===== src/rtl/regfile_wr_arbiter.sv =====
// Round-robin arbiter sharing the single register-file write port among NREQ writeback sources.
// Optional REGWR_ZERO_DISCARD_EN: grants targeting address 0 are acknowledged but never written.
module regfile_wr_arbiter #(
   parameter int NREQ = 3,
   parameter int AW   = 5,
   parameter int DW   = 64
) (
   input  logic                 clk,
   input  logic                 reset,
   input  logic                 hold,
   input  logic [NREQ-1:0]      req,
   input  logic [NREQ*AW-1:0]   reqAddr,
   input  logic [NREQ*DW-1:0]   reqData,
   output logic [NREQ-1:0]      ack,
   output logic                 write,
   output logic [AW-1:0]        wrAddr,
   output logic [DW-1:0]        wrData,
   output logic [2:0]           grantId
);

   localparam int              PW       = (NREQ > 1) ? $clog2(NREQ) : 1;
   localparam logic [PW:0]     NREQ_EXT = (PW+1)'(NREQ);
   localparam logic [PW-1:0]   LAST_IDX = PW'(NREQ - 1);

   logic [PW-1:0] ptrR;
   logic [PW-1:0] winS;
   logic          foundS;
   logic          hitS;
   logic [PW:0]   candS;
   logic [AW-1:0] selAddrS;
   logic [DW-1:0] selDataS;
   logic          writeEnS;

   function automatic logic [PW-1:0] advancePtr(input logic [PW-1:0] w);
      if (w == LAST_IDX) begin
         return {PW{1'b0}};
      end else begin
         return w + PW'(1);
      end
   endfunction

   // Round-robin search starting at ptrR; reset and hold suppress every grant.
   always_comb begin
      foundS = 1'b0;
      hitS   = 1'b0;
      winS   = {PW{1'b0}};
      candS  = {(PW+1){1'b0}};
      if (reset || hold) begin
         foundS = 1'b0;
      end else begin
         for (int k = 0; k < NREQ; k++) begin
            candS  = {1'b0, ptrR} + (PW+1)'(k);
            candS  = (candS >= NREQ_EXT) ? (candS - NREQ_EXT) : candS;
            hitS   = ~foundS & req[candS[PW-1:0]];
            winS   = hitS ? candS[PW-1:0] : winS;
            foundS = foundS | hitS;
         end
      end
   end

   // One-hot acknowledge for the winner.
   always_comb begin
      ack = {NREQ{1'b0}};
      if (foundS) begin
         ack = NREQ'(1) << winS;
      end else begin
         ack = {NREQ{1'b0}};
      end
   end

   // AND-OR mux of the winner's address and data, keyed by the one-hot ack.
   always_comb begin
      selAddrS = {AW{1'b0}};
      selDataS = {DW{1'b0}};
      for (int i = 0; i < NREQ; i++) begin
         selAddrS = selAddrS | ({AW{ack[i]}} & reqAddr[i*AW +: AW]);
         selDataS = selDataS | ({DW{ack[i]}} & reqData[i*DW +: DW]);
      end
   end

`ifdef REGWR_ZERO_DISCARD_EN
   assign writeEnS = foundS && (selAddrS != {AW{1'b0}});
`else
   assign writeEnS = foundS;
`endif

   // Register-file write port and round-robin pointer.
   always_ff @(posedge clk) begin
      if (reset) begin
         write   <= 1'b0;
         wrAddr  <= {AW{1'b0}};
         wrData  <= {DW{1'b0}};
         grantId <= 3'd0;
         ptrR    <= {PW{1'b0}};
      end else begin
         write <= writeEnS;
         if (writeEnS) begin
            wrAddr  <= selAddrS;
            wrData  <= selDataS;
            grantId <= 3'(winS);
         end
         // A discarded address-0 grant still advances the pointer.
         if (foundS) begin
            ptrR <= advancePtr(winS);
         end
      end
   end

endmodule

===== config.mk =====
export PLATFORM = ihp-sg13g2
export DESIGN_NAME = regfile_wr_arbiter
export DESIGN_NICKNAME = d
export VERILOG_FILES = /design/src/rtl/regfile_wr_arbiter.sv
export SDC_FILE = /design/constraint.sdc
export NUM_CORES = 1
export LEC_CHECK = 0
export ABC_CLOCK_PERIOD_IN_PS = 1200
export BUFFER_PORTS_ARGS = -buffer_cell sg13g2_buf_2
export CAP_MARGIN = 20
export CORE_ASPECT_RATIO = 0.8
export CORE_MARGIN = 18
export CORE_UTILIZATION = 45
export CTS_BUF_LIST = sg13g2_buf_8
export DETAILED_ROUTE_END_ITERATION = 12
export PLACE_DENSITY = 0.83
export SYNTH_ARGS = -nofsm -noshare
export SYNTH_HDL_FRONTEND = slang
export SYNTH_SLANG_ARGS = --single-unit

===== constraint.sdc =====
create_clock -name clk -period 1.2 [get_ports clk]
set_input_delay 0.24 -clock clk [delete_from_list [all_inputs] [get_ports clk]]
set_output_delay 0.24 -clock clk [all_outputs]
set_load 0.05 [all_outputs]

### Yosys cells after proc, flatten, opt, wreduce, memory -nomap -nowiden

Index checks and enable logic that the tools add are counted.

| storage, ports and cells | value |
|---|---|
| flip-flop bits (word level) | 74 |
| bits in latches | 0 |
| RAM bits | 0 |
| bits in read-only memories | 0 |
| input bits | 213 |
| output and inout port bits | 76 |
| logic and storage cells | 52 |
| memories | 0 |

| cells by class | value |
|---|---|
| $add $sub $neg | 6 |
| multiply operators | 0 |
| divide/modulo/power cells | 0 |
| $lt $le $gt $ge | 6 |
| equality and inequality tests | 1 |
| shift operators | 1 |
| muxes and demuxes | 16 |
| bitwise gates (word level) | 16 |
| reductions and logical operators | 1 |

Operators by type and width:

| cell | number |
|---|---|
| $and A64 B64 Y64 | 3 |
| $or A64 B64 Y64 | 2 |
| $mux W2 | 8 |
| $and A5 B5 Y5 | 3 |
| $or A5 B5 Y5 | 2 |
| $lt A2 B3 Y1 const B | 3 |
| $bmux W1 S2 | 3 |
| $ge A3 B2 Y1 const B | 2 |
| $sub A2 B2 Y2 const B | 3 |
| $mux W1 | 4 |
| $add A2 B1 Y3 const B | 1 |
| $add A2 B2 Y3 const B | 1 |
| $mux W3 | 1 |
| $shl A1 B2 Y3 const A | 1 |
| $add A2 B1 Y2 const B | 1 |
| $and A1 B1 Y1 | 2 |
| $eq A2 B2 Y1 const B | 1 |
| $ge A2 B2 Y1 const B | 1 |
| $not A1 Y1 | 2 |
| $or A1 B1 Y1 | 2 |
| $logic_or A1 B1 Y1 | 1 |

### Longest topological paths before layout

Gate-level depths: netlist of run 1.

| logic depth | value |
|---|---|
| word-level depth | 16 |
| depth in mapped cells | 8 |
| gate-level depth less buffers | 6 |

### Least setup slack after synthesis of run 1

Ideal clock, no wire load.

| timing path | value |
|---|---|
| path type | input -> output |
| from | input reset |
| to | output ack[0] |
| arrival | 942 ps |
| required time | 960 ps |
| setup slack | 18 ps |
| stages | 6 |
| buffers on the path | 2 |
| cell sequence | buf_4 -> nor2_2 -> nand2b_2 -> a21oi_2 -> buf_1 -> and2_1 |

| between the ends | value |
|---|---|
| longest elaborated chain between the ends | 4 |
| elaborated cells on any way between the ends | 5 |
| classes of those cells | 1 x shift; 3 x mux; 1 x reduce/logical |

Ends and longest elaborated chain:

| element | line | text |
|---|---|---|
| from (decl) | 9 | `input logic reset,` |
| $logic_or A1 B1 Y1 * | 48 | `if (reset \|\| hold) begin` |
| $mux W2 | 48 |  |
| $shl A1 B2 Y3 | 65 | `ack = NREQ'(1) << winS;` |
| $mux W3 * | 64 | `if (foundS) begin` |
| to (decl) | 14 | `output logic [NREQ-1:0] ack,` |

Every way passes the cells marked *; elsewhere a longest branch is shown, timed or not.

==> metrics.csv, run 1 <==
stage,metric,value,unit
detailed_routing,first_pass_iters,4,
die,fp.dieArea,0.0263,mm^2
global_route,grt_busiest_layer,Metal2,
die,die_x,177,um
detailed_routing,post_drt_via_cell_ratio,5.76,
worst_setup_path,worstSetupPathType,flip-flop to output port,
sta,slew_viol_final,0,
synth,yosysWarningCount,1,
detailed_routing,detailroute.via_count,5010,
sta,slew-limit-headroom,92.7,%
die,placeableCoreArea,0.0154,mm^2
synth,yosys-top-cells-area,"sg13g2_dfrbpq_1, sg13g2_nand3_1, sg13g2_a22oi_1",
worst_setup_path,arrival,950,ps
flow_run,max_cap_viol_count,0,
global_route,grt_use_total,12.4,%
place,place_ws,-122,ps
power_and_ir_drop,post-layout-total-power,0.00679,W
detailed_routing,drtAntennaViolNets,0,
sta,fmax,837,MHz
sta,layout_worst_path_cycle_share,99.5,%
place,dp.cells,832,
outcome,status,finished with violations,
detailed_routing,drt_iter0_drc,388,
place,detailed_place_hpwl,21100,um
detailed_routing,route.final.wire_length,25400,um
power_and_ir_drop,vdd_drop_max,6640,uV
global_route,metal3_usage,17.4,%
clock_tree,tritoncts_num_sinks,73,
sta,fanout_violations,1,
power_and_ir_drop,pwr_density_cell,584,mW/mm^2
clock_tree,cts-buffers-inserted,17,
global_route,grt-ovfl-total,0,
sta,final_hold_viol_count,0,
synth,synth.ff_latch_count,73,
worst_setup_path,timing.critical_path.fanout_max,4,
clock_tree,clk_pin_slew,30,ps
clock_tree,hold_buffers,0,
outcome,failing_checks,max-fanout violations,
synth,post-synth-top-area-cell,sg13g2_dfrbpq_1,
finish,layout_fillers,677,
finish,post_layout_nonfiller_instances,870,
die,tapcell.inserted,0,
die,ios,289,
place,port_buffers,287,
global_route,grt_antenna_before_repair,0,
power_and_ir_drop,power_leakage,337,nW
finish,post_route_cells_drive_above_1_share,43.1,%
finish,num-nets-final,1078,
worst_setup_path,critical_path.startpoint_type,flip-flop,
finish,postLayoutCoreUtil,75.6,%
detailed_routing,route.detailed.drc,0,
synth,post-synth-top-area-fraction,50.1,%
die,fp.dieH,149,um
sta,worst_slack,5.86,ps
sta,worstMarginPinSlew,183,ps
global_route,metal2_usage,33.8,%
sta,rsz0062_at_grt,yes,
sta,fin_worst_skew,2.86,ps
sta,fin_crit,1190,ps
synth,syn_avg_cell_area,16.6,um^2
clock_tree,clock_root_buffer_master,sg13g2_buf_8,
place,place_congestion,0.590,
synth,synth.distinct_cells,25,
clock_tree,clk_path_buf_depth,2,
die,placementRows,29,
synth,synth_seq_area_share,50.1,%
worst_setup_path,crit_path_end_kind,output port,
clock_tree,h-tree-depth,4,
global_route,pin_count_of_the_biggest_net_entering_global_routing,17,
synth,synth.cell_area,0.00714,mm^2
finish,synthToLayoutAreaGrowth,62.6,%
worst_setup_path,crit_required,960,ps
sta,setup-violations-final,0,
synth,synthesized_netlist_cell_count,430,
clock_tree,clk-insertion-delay-late,220,ps
die,start_util,46.5,%
detailed_routing,detail_route.wl_per_cell,29.2,um
worst_hold_path,worstHoldPathType,input pin to flip-flop,
clock_tree,cts_tree,built,
global_route,grt_first_pass_wirelength,36600,um
global_route,first_global_vias,5054,
global_route,metal4_usage,0.647,%
finish,antenna_cells_inserted,0,
## worst paths after layout
kind                            slack (ps)  cells past startpoint                    start                 endpoint
worst min-delay path                   200                      3              reqData[26]  wrData[26]$_SDFFE_PP0P_
worst min register to register         300                      2   wrData[5]$_SDFFE_PP0P_   wrData[5]$_SDFFE_PP0P_
worst max register to register          20                      8  grantId[0]$_SDFFE_PP0P_  wrData[25]$_SDFFE_PP0P_
worst max-delay path                     6                      5  grantId[0]$_SDFFE_PP0P_                   ack[0]
## final cells by class
| cell class | count | area, um^2 | area share (%) |
|---|---|---|---|
| clock buffer | 17 | 401 | 3.45 |
| clock inverter | 7 | 38.1 | 0.328 |
| inverter | 3 | 21.8 | 0.187 |
| multi-input combinational | 300 | 3060 | 26.4 |
| sequential | 73 | 3580 | 30.8 |
| tie | 74 | 537 | 4.62 |
| timing repair buffer | 396 | 3980 | 34.2 |
## cell usage in the layout, fill, tap and decap left out
master           count
sg13g2_buf_2       310
sg13g2_dfrbpq_1     72
sg13g2_a22oi_1      70
sg13g2_buf_16        2
sg13g2_buf_8        40
sg13g2_o21ai_1       1
sg13g2_tiehi        73
sg13g2_tielo         1
sg13g2_and2_2        3
sg13g2_nand2_2       1
sg13g2_inv_4         1
sg13g2_a221oi_1     31
sg13g2_a21oi_2       2
sg13g2_inv_1         9
sg13g2_dfrbpq_2      1
sg13g2_nand2b_1     34
sg13g2_nor3_2        1
sg13g2_nand3_1     145
sg13g2_buf_1        49
sg13g2_nor2_2        1
sg13g2_buf_4        12
sg13g2_and3_1        1
sg13g2_nor2b_1       1
sg13g2_and2_1        1
sg13g2_nand2b_2      1
sg13g2_a21o_1        4
sg13g2_nor2_1        3
## timing repair
| action | 4_1_cts | 5_1_grt |
|---|---|---|
| setup buffers | 10 | 5 |
| pin swaps | 5 | 10 |
| gates cloned | 0 | 0 |
| resized for setup | 9 | 23 |
| endpoints found under the setup margin | 36 | 66 |
## power breakdown
part | switching, W | internal, W
Sequential | 0.0000804 | 0.00357
Combinational | 0.000842 | 0.000575
Clock | 0.000670 | 0.00105
Total | 0.00159 | 0.00519
## synth_stat cells
library cell and n:
sg13g2_dfrbpq_1 73, sg13g2_nor3_2 1, sg13g2_nor2_2 1, sg13g2_nand2_2 1, sg13g2_tiehi 1, sg13g2_buf_2 17, sg13g2_a21o_1 4, sg13g2_nor2b_1 1
sg13g2_buf_4 3, sg13g2_and2_1 4, sg13g2_a21oi_2 1, sg13g2_inv_1 2, sg13g2_nand3_1 145, sg13g2_o21ai_1 1, sg13g2_buf_8 3, sg13g2_nand2b_1 34
sg13g2_nor2_1 3, sg13g2_buf_1 29, sg13g2_tielo 1, sg13g2_nand2b_2 1, sg13g2_inv_4 1, sg13g2_a22oi_1 70, sg13g2_a21oi_1 1, sg13g2_and3_1 1
sg13g2_a221oi_1 31
## layer usage
layer	vias up	wire length [um]
Metal1	2512	-
Metal5	-	0
Metal4	0	1230
Metal2	2297	14300
Metal3	201	9930
## sequential cells by signal, indices dropped and copies added, names as in the netlist
| signal | count |
|---|---|
| grantId | 2 |
| ptrR | 1 |
| wrAddr | 5 |
| wrData | 64 |
| write | 1 |
## per-stage QoR
stage	hold WS (ps)	TNS (ps)	instance area (um^2)
final	198	0	11600
after global routing	187	-629	11600
after CTS	184	0	11400
after detailed placement	292	-2710	10900
after global placement	289	-382	10900
after floorplan	319	0	7670
## cell families (layout without fill, tap and decap cells)
| group | Yosys count | in the layout | synth area share [%] |
|---|---|---|---|
| compound gates | 108 | 108 | 18.1 |
| flops | 73 | 73 | 50.1 |
| buf+inv | 55 | 423 | 7.01 |
| simple gates | 192 | 192 | 24.6 |
| other cells | 2 | 74 | 0.203 |
## critical path, stage by stage (launching register included)
cell,delay (ps)
sg13g2_dfrbpq_1,180
sg13g2_nand2b_1,80
sg13g2_a21o_1,130
sg13g2_a21o_1,150
sg13g2_and2_2,100
sg13g2_buf_8,90
(Power assumes the default switching activity.)
==> run 2: changes to the inputs <==
- CORE_UTILIZATION: 45 -> 44
- CTS_BUF_LIST: sg13g2_buf_8 -> sg13g2_buf_8 sg13g2_buf_16
- PLACE_DENSITY: 0.83 -> 0.82
==> metrics.csv, run 2 (synthesized netlist as in run 1, its figures left out) <==
stage,metric,value,unit,change
finish,post_layout_nonfiller_instances,859,,-1.3%
place,dp.cells,822,,-1.2%
die,ios,289,,unchanged
worst_setup_path,worstSetupPathType,flip-flop to output port,,
detailed_routing,detail_route.wl_per_cell,31.4,um,+7.4%
finish,post_route_cells_drive_above_1_share,44.6,%,+1.5 points
worst_setup_path,crit_required,960,ps,about the same
sta,fanout_violations,1,,unchanged
detailed_routing,detailroute.via_count,5238,,+4.6%
worst_setup_path,arrival,1130,ps,+180 ps
detailed_routing,drtAntennaViolNets,0,,unchanged
outcome,failing_checks,"max-fanout violations, negative setup slack",,
sta,rsz0062_at_grt,yes,,
worst_hold_path,worstHoldPathType,input pin to flip-flop,,
flow_run,max_cap_viol_count,0,,unchanged
clock_tree,clk_pin_slew,30,ps,about the same
sta,worst_hold_slack,135,ps,-62.5 ps
global_route,grt_use_total,12.5,%,+0.11 points
global_route,grt_antenna_before_repair,0,,unchanged
die,placementRows,29,,unchanged
clock_tree,h-tree-depth,4,,unchanged
power_and_ir_drop,power_leakage,325,nW,-3.4%
place,detailed_place_hpwl,21500,um,+1.9%
clock_tree,cts-buffers-inserted,17,,unchanged
outcome,status,finished with violations,,
die,fp.dieArea,0.0268,mm^2,+1.8%
worst_setup_path,timing.critical_path.fanout_max,4,,unchanged
sta,layout_worst_path_cycle_share,114,%,+14 points
place,place_ws,-142,ps,-19.9 ps
worst_setup_path,crit_path_end_kind,output port,,
worst_hold_path,hold_path.startpoint,reqData[24],,
sta,worst_slack,-166,ps,-172 ps
detailed_routing,drt_iter0_drc,430,,+11%
finish,antenna_cells_inserted,0,,unchanged
die,tapcell.inserted,0,,unchanged
detailed_routing,first_pass_iters,5,,+1
worst_setup_path,critical_path.startpoint_type,flip-flop,,
sta,slew_viol_final,0,,unchanged
detailed_routing,route.final.wire_length,27000,um,+6.0%
sta,setup-violations-final,45,,+45
die,die_x,178,um,+0.90%
finish,commonest_cells_after_routing_fill_and_taps_aside,"sg13g2_buf_2, sg13g2_nand3_1, sg13g2_tiehi",,
clock_tree,hold_buffers,0,,unchanged
sta,fmax,732,MHz,-13%
sta,slew-limit-headroom,92.4,%,-0.32 points
finish,reg_top3,"wrData: 64 flops, wrAddr: 5 flops, grantId: 2 flops",,
finish,largest_register,wrData,,
power_and_ir_drop,vdd_drop_max,13900,uV,+110%
clock_tree,cts_tree,built,,
worst_setup_path,timing.critical_path.from,ptrR[0]$_SDFFE_PP0P_,,
place,port_buffers,287,,unchanged
sta,worstMarginPinSlew,191,ps,+8.03 ps
sta,fin_crit,1370,ps,+172 ps
die,fp.dieH,150,um,+0.86%
power_and_ir_drop,pwr_density_cell,648,mW/mm^2,+11%
global_route,grt-ovfl-total,0,,unchanged
detailed_routing,post_drt_via_cell_ratio,6.10,,+5.9%
finish,number_of_flip_flops_in_the_largest_register,64,,unchanged
sta,final_hold_viol_count,0,,unchanged
detailed_routing,route.detailed.drc,0,,unchanged
global_route,first_global_vias,5089,,+0.69%
power_and_ir_drop,post-layout-total-power,0.00804,W,+18%
finish,synthToLayoutAreaGrowth,73.6,%,
clock_tree,clock_root_buffer_master,sg13g2_buf_8,,
clock_tree,clk-insertion-delay-late,290,ps,+70 ps
finish,commonest_non_fill_non_tap_cell_in_the_layout,sg13g2_buf_2,,
place,place_congestion,0.588,,-0.32%
global_route,pin_count_of_the_biggest_net_entering_global_routing,17,,unchanged
finish,area_of_combinational_cells_with_multiple_inputs,0.00306,mm^2,-0.12%
worst_setup_path,r2r_start,ptrR[0]$_SDFFE_PP0P_,,
finish,num-nets-final,1067,,-1.0%
global_route,grt_first_pass_wirelength,37300,um,+2.0%
die,start_util,45.9,%,-0.63 points
clock_tree,clk_path_buf_depth,2,,unchanged
die,placeableCoreArea,0.0156,mm^2,+1.4%
finish,layout_fillers,647,,-4.4%
finish,seqCellArea,0.00358,mm^2,about the same
clock_tree,tritoncts_num_sinks,73,,unchanged
sta,fin_worst_skew,5.11,ps,+2.24 ps
==> run 2: metal layers <==
metal / wire, um / vias up / GRT usage [%] / share of wire (%)
Metal4: 1520 / 0 / 0.582 / 5.6
Metal1: - / 2484 / - / -
Metal3: 10400 / 263 / 17.6 / 39
Metal2: 15000 / 2491 / 34.0 / 56
Metal5: 0 / - / 0 / 0
==> run 2: per-stage QoR <==
stage	TNS, ps	instance area (um^2)	util [%]
5_1_grt	-5710	12400	79.6
2_1_floorplan	0	7670	-
4_1_cts	-3920	11900	76.4
6_report	-2240	12400	79.6
3_5_place_dp	-3480	11000	70.4
3_3_place_gp	-2060	11000	70.4
==> run 2: final timing paths <==
path	cells past startpoint	slack, ps	to
worst max-delay path	5	-170	ack[0]
worst min register to register	2	300	wrData[35]$_SDFFE_PP0P_
worst min-delay path	3	140	wrData[24]$_SDFFE_PP0P_
worst max register to register	11	-100	wrData[38]$_SDFFE_PP0P_
==> run 2: where the power goes <==
group	internal (W)	total [W]	switching, W
registers	0.00357	0.00365	0.0000791
clock network	0.00201	0.00286	0.000856
logic	0.000647	0.00152	0.000872
==> run 2: final cells by class <==
type / instances / share of cell area (%)
clock buffers: 17 / 6.04
clock inverters: 7 / 0.307
inverters: 3 / 0.176
multi-input cells: 300 / 24.7
flip-flops and latches: 73 / 28.9
tie cells: 74 / 4.33
repair buffers: 385 / 35.6
==> run 2: worst max-delay path, stage by stage (launching register included) <==
cell and delay, ps:
sg13g2_dfrbpq_2 190, sg13g2_nand2b_1 120, sg13g2_and2_1 140, sg13g2_a21oi_2 150, sg13g2_and2_1 140, sg13g2_buf_8 90
==> run 2: timing repair <==
item,4_1_cts,5_1_grt
pin swaps,4,55
resized for setup,12,52
setup buffers,7,10
setup endpoints to repair,44,71
==> run 3: changes to the inputs <==
- ABC_CLOCK_PERIOD_IN_PS: 1200 -> 1170
- CORE_UTILIZATION: 44 -> 41
- CTS_BUF_LIST: sg13g2_buf_8 sg13g2_buf_16 -> sg13g2_buf_8
- PLACE_DENSITY: 0.82 -> 0.8
- SLEW_MARGIN: default -> 30
- clock period: 1.2 -> 1.17 ns (I/O delays scaled with it)
==> metrics.csv, run 3 (synthesized netlist as in run 1, its figures left out) <==
stage,metric,value,unit,change
worst_setup_path,r2r_start,grantId[0]$_SDFFE_PP0P_,,
place,port_buffers,287,,unchanged
power_and_ir_drop,vdd_drop_max,8200,uV,-41%
power_and_ir_drop,pwr_density_cell,587,mW/mm^2,-9.5%
global_route,grt_antenna_before_repair,0,,unchanged
detailed_routing,route.detailed.drc,0,,unchanged
worst_setup_path,timing.critical_path.fanout_max,5,,+1
sta,worstMarginPinSlew,191,ps,+0.186 ps
global_route,grt-ovfl-total,0,,unchanged
place,detailed_place_hpwl,21300,um,-1.1%
place,place_congestion,0.587,,-0.17%
die,fp.dieH,154,um,+2.7%
detailed_routing,route.final.wire_length,25900,um,-4.0%
die,placementRows,30,,+3.4%
clock_tree,cts_tree,built,,
outcome,status,finished with violations,,
sta,fin_worst_skew,4.34,ps,-0.766 ps
clock_tree,tritoncts_num_sinks,73,,unchanged
clock_tree,clock_root_buffer_master,sg13g2_buf_8,,
die,ios,289,,unchanged
detailed_routing,drtAntennaViolNets,0,,unchanged
clock_tree,cts-buffers-inserted,17,,unchanged
die,tapcell.inserted,0,,unchanged
power_and_ir_drop,power_leakage,391,nW,+20%
worst_setup_path,critical_path.startpoint_type,flip-flop,,
detailed_routing,post_drt_via_cell_ratio,5.82,,-4.5%
finish,num-nets-final,1079,,+1.1%
worst_setup_path,crit_required,1260,ps,+300 ps
finish,layout_fillers,787,,+22%
finish,commonest_cells_after_routing_fill_and_taps_aside,"sg13g2_buf_2, sg13g2_nand3_1, sg13g2_tiehi",,
worst_hold_path,hold-path-cell-count,3,,unchanged
finish,largest_register,wrData,,
die,fp.dieArea,0.0283,mm^2,+5.7%
flow_run,max_cap_viol_count,0,,unchanged
sta,fin_crit,1290,ps,
global_route,grt_first_pass_wirelength,37100,um,-0.62%
sta,layout_worst_path_cycle_share,110,%,
worst_setup_path,crit_path_end_kind,flip-flop,,
power_and_ir_drop,post-layout-total-power,0.00710,W,-12%
clock_tree,clk-insertion-delay-late,220,ps,-70 ps
clock_tree,hold_buffers,0,,unchanged
detailed_routing,detail_route.wl_per_cell,29.7,um,-5.3%
sta,fmax,778,MHz,
die,placeableCoreArea,0.0167,mm^2,+6.9%
finish,reg_top3,"wrData: 64 flops, wrAddr: 5 flops, grantId: 2 flops",,
clock_tree,clk_path_buf_depth,2,,unchanged
finish,post_route_cells_drive_above_1_share,43.9,%,-0.73 points
finish,commonest_non_fill_non_tap_cell_in_the_layout,sg13g2_buf_2,,
die,die_x,184,um,+2.9%
worst_setup_path,reg2reg_depth,9,,-2
sta,slew_viol_final,0,,unchanged
sta,fanout_violations,1,,unchanged
detailed_routing,drt_iter0_drc,344,,-20%
global_route,pin_count_of_the_biggest_net_entering_global_routing,17,,unchanged
detailed_routing,detailroute.via_count,5070,,-3.2%
sta,worst_slack,-116,ps,+50.1 ps
finish,number_of_flip_flops_in_the_largest_register,64,,unchanged
worst_setup_path,arrival,1370,ps,+240 ps
finish,synthToLayoutAreaGrowth,69.3,%,
global_route,first_global_vias,5091,,+0.039%
detailed_routing,first_pass_iters,4,,-1
worst_setup_path,worstSetupPathType,flip-flop to flip-flop,,
clock_tree,clk_pin_slew,30,ps,about the same
place,dpl_cell_area,0.0109,mm^2,-0.26%
outcome,failing_checks,"max-fanout violations, negative setup slack",,
worst_setup_path,worstReg2RegEnd,wrData[62]$_SDFFE_PP0P_,,
worst_hold_path,hold_path.startpoint,reqData[19],,
sta,setup-violations-final,69,,+53%
sta,rsz0062_at_grt,yes,,
clock_tree,h-tree-depth,4,,unchanged
sta,final_hold_viol_count,0,,unchanged
global_route,grt_use_total,11.6,%,-0.95 points
worst_hold_path,hold-path-endpoint,wrData[19]$_SDFFE_PP0P_,,
die,start_util,42.9,%,-3.0 points
finish,antenna_cells_inserted,0,,unchanged
sta,slew-limit-headroom,92.4,%,about the same
worst_setup_path,r2r_setup_slack,-120,ps,-20 ps
finish,finish.instance_area,0.0121,mm^2,-2.4%
worst_hold_path,worstHoldPathType,input pin to flip-flop,,
## run 3: changes by cell type in the layout (fill, tap and decap cells not counted), sizes merged
cell  delta
buf     +12
## run 3: power breakdown
| group | internal, W | switching, W | total (W) |
|---|---|---|---|
| registers | 0.00366 | 0.0000831 | 0.00375 |
| clock network | 0.00107 | 0.000705 | 0.00178 |
| logic | 0.000683 | 0.000886 | 0.00157 |
## run 3: worst max path at each step
stage                                       start                      end  slack, ps  depth (start not counted)
after floorplan           grantId[0]$_SDFFE_PP0P_  grantId[1]$_SDFFE_PP0P_         30                          7
after global placement                     req[0]  wrData[15]$_SDFFE_PP0P_        -60                          8
after detailed placement                   req[2]  wrData[61]$_SDFFE_PP0P_       -160                         10
after CTS                    ptrR[0]$_SDFFE_PP0P_                   ack[2]        -70                          6
after global routing      grantId[0]$_SDFFE_PP0P_  wrData[62]$_SDFFE_PP0P_       -180                          9
final                     grantId[0]$_SDFFE_PP0P_  wrData[62]$_SDFFE_PP0P_       -120                          9
## run 3: layout make-up
cell class | count | area, um^2 | area share [%]
repair buffers | 397 | 4450 | 36.8
flip-flops and latches | 73 | 3580 | 29.6
multi-input cells | 300 | 3070 | 25.4
tie cells | 74 | 537 | 4.44
clock buffers | 17 | 401 | 3.31
clock inverters | 7 | 38.1 | 0.315
inverters | 3 | 21.8 | 0.180
## run 3: what timing repair did
action,CTS,global route
setup buffers,7,13
setup endpoints to repair,65,71
endpoints found under the hold margin,0,0
pin swaps,10,75
resized for setup,19,40
## run 3: worst max-delay path, stage by stage (launching register included)
cell	delay, ps
sg13g2_dfrbpq_2	190
sg13g2_nand2b_1	70
sg13g2_a21o_1	130
sg13g2_a21oi_2	90
sg13g2_buf_1	100
sg13g2_buf_8	80
sg13g2_buf_8	70
sg13g2_buf_2	100
sg13g2_a221oi_1	200
sg13g2_a22oi_1	110
## run 3: routing by layer
metal	global-route usage (%)	wire [um]	vias up	share of wire, %
Metal2	30.5	14100	2360	54
Metal4	0.223	1010	4	3.9
Metal3	17.2	10800	195	42
Metal1	-	-	2511	-
Metal5	0	12	-	0.046
## run 3: per-stage QoR
step,cells,hold slack (ps),worst slack (ps),utilization (%),TNS [ps]
detailed placement,828,292,-164,65.7,-6280
CTS,859,174,-70.1,69.3,-417
finish,871,197,-116,72.6,-3020
global route,871,179,-182,72.6,-7520
global placement,827,288,-58.2,65.6,-1810
floorplan,502,319,29.6,-,0
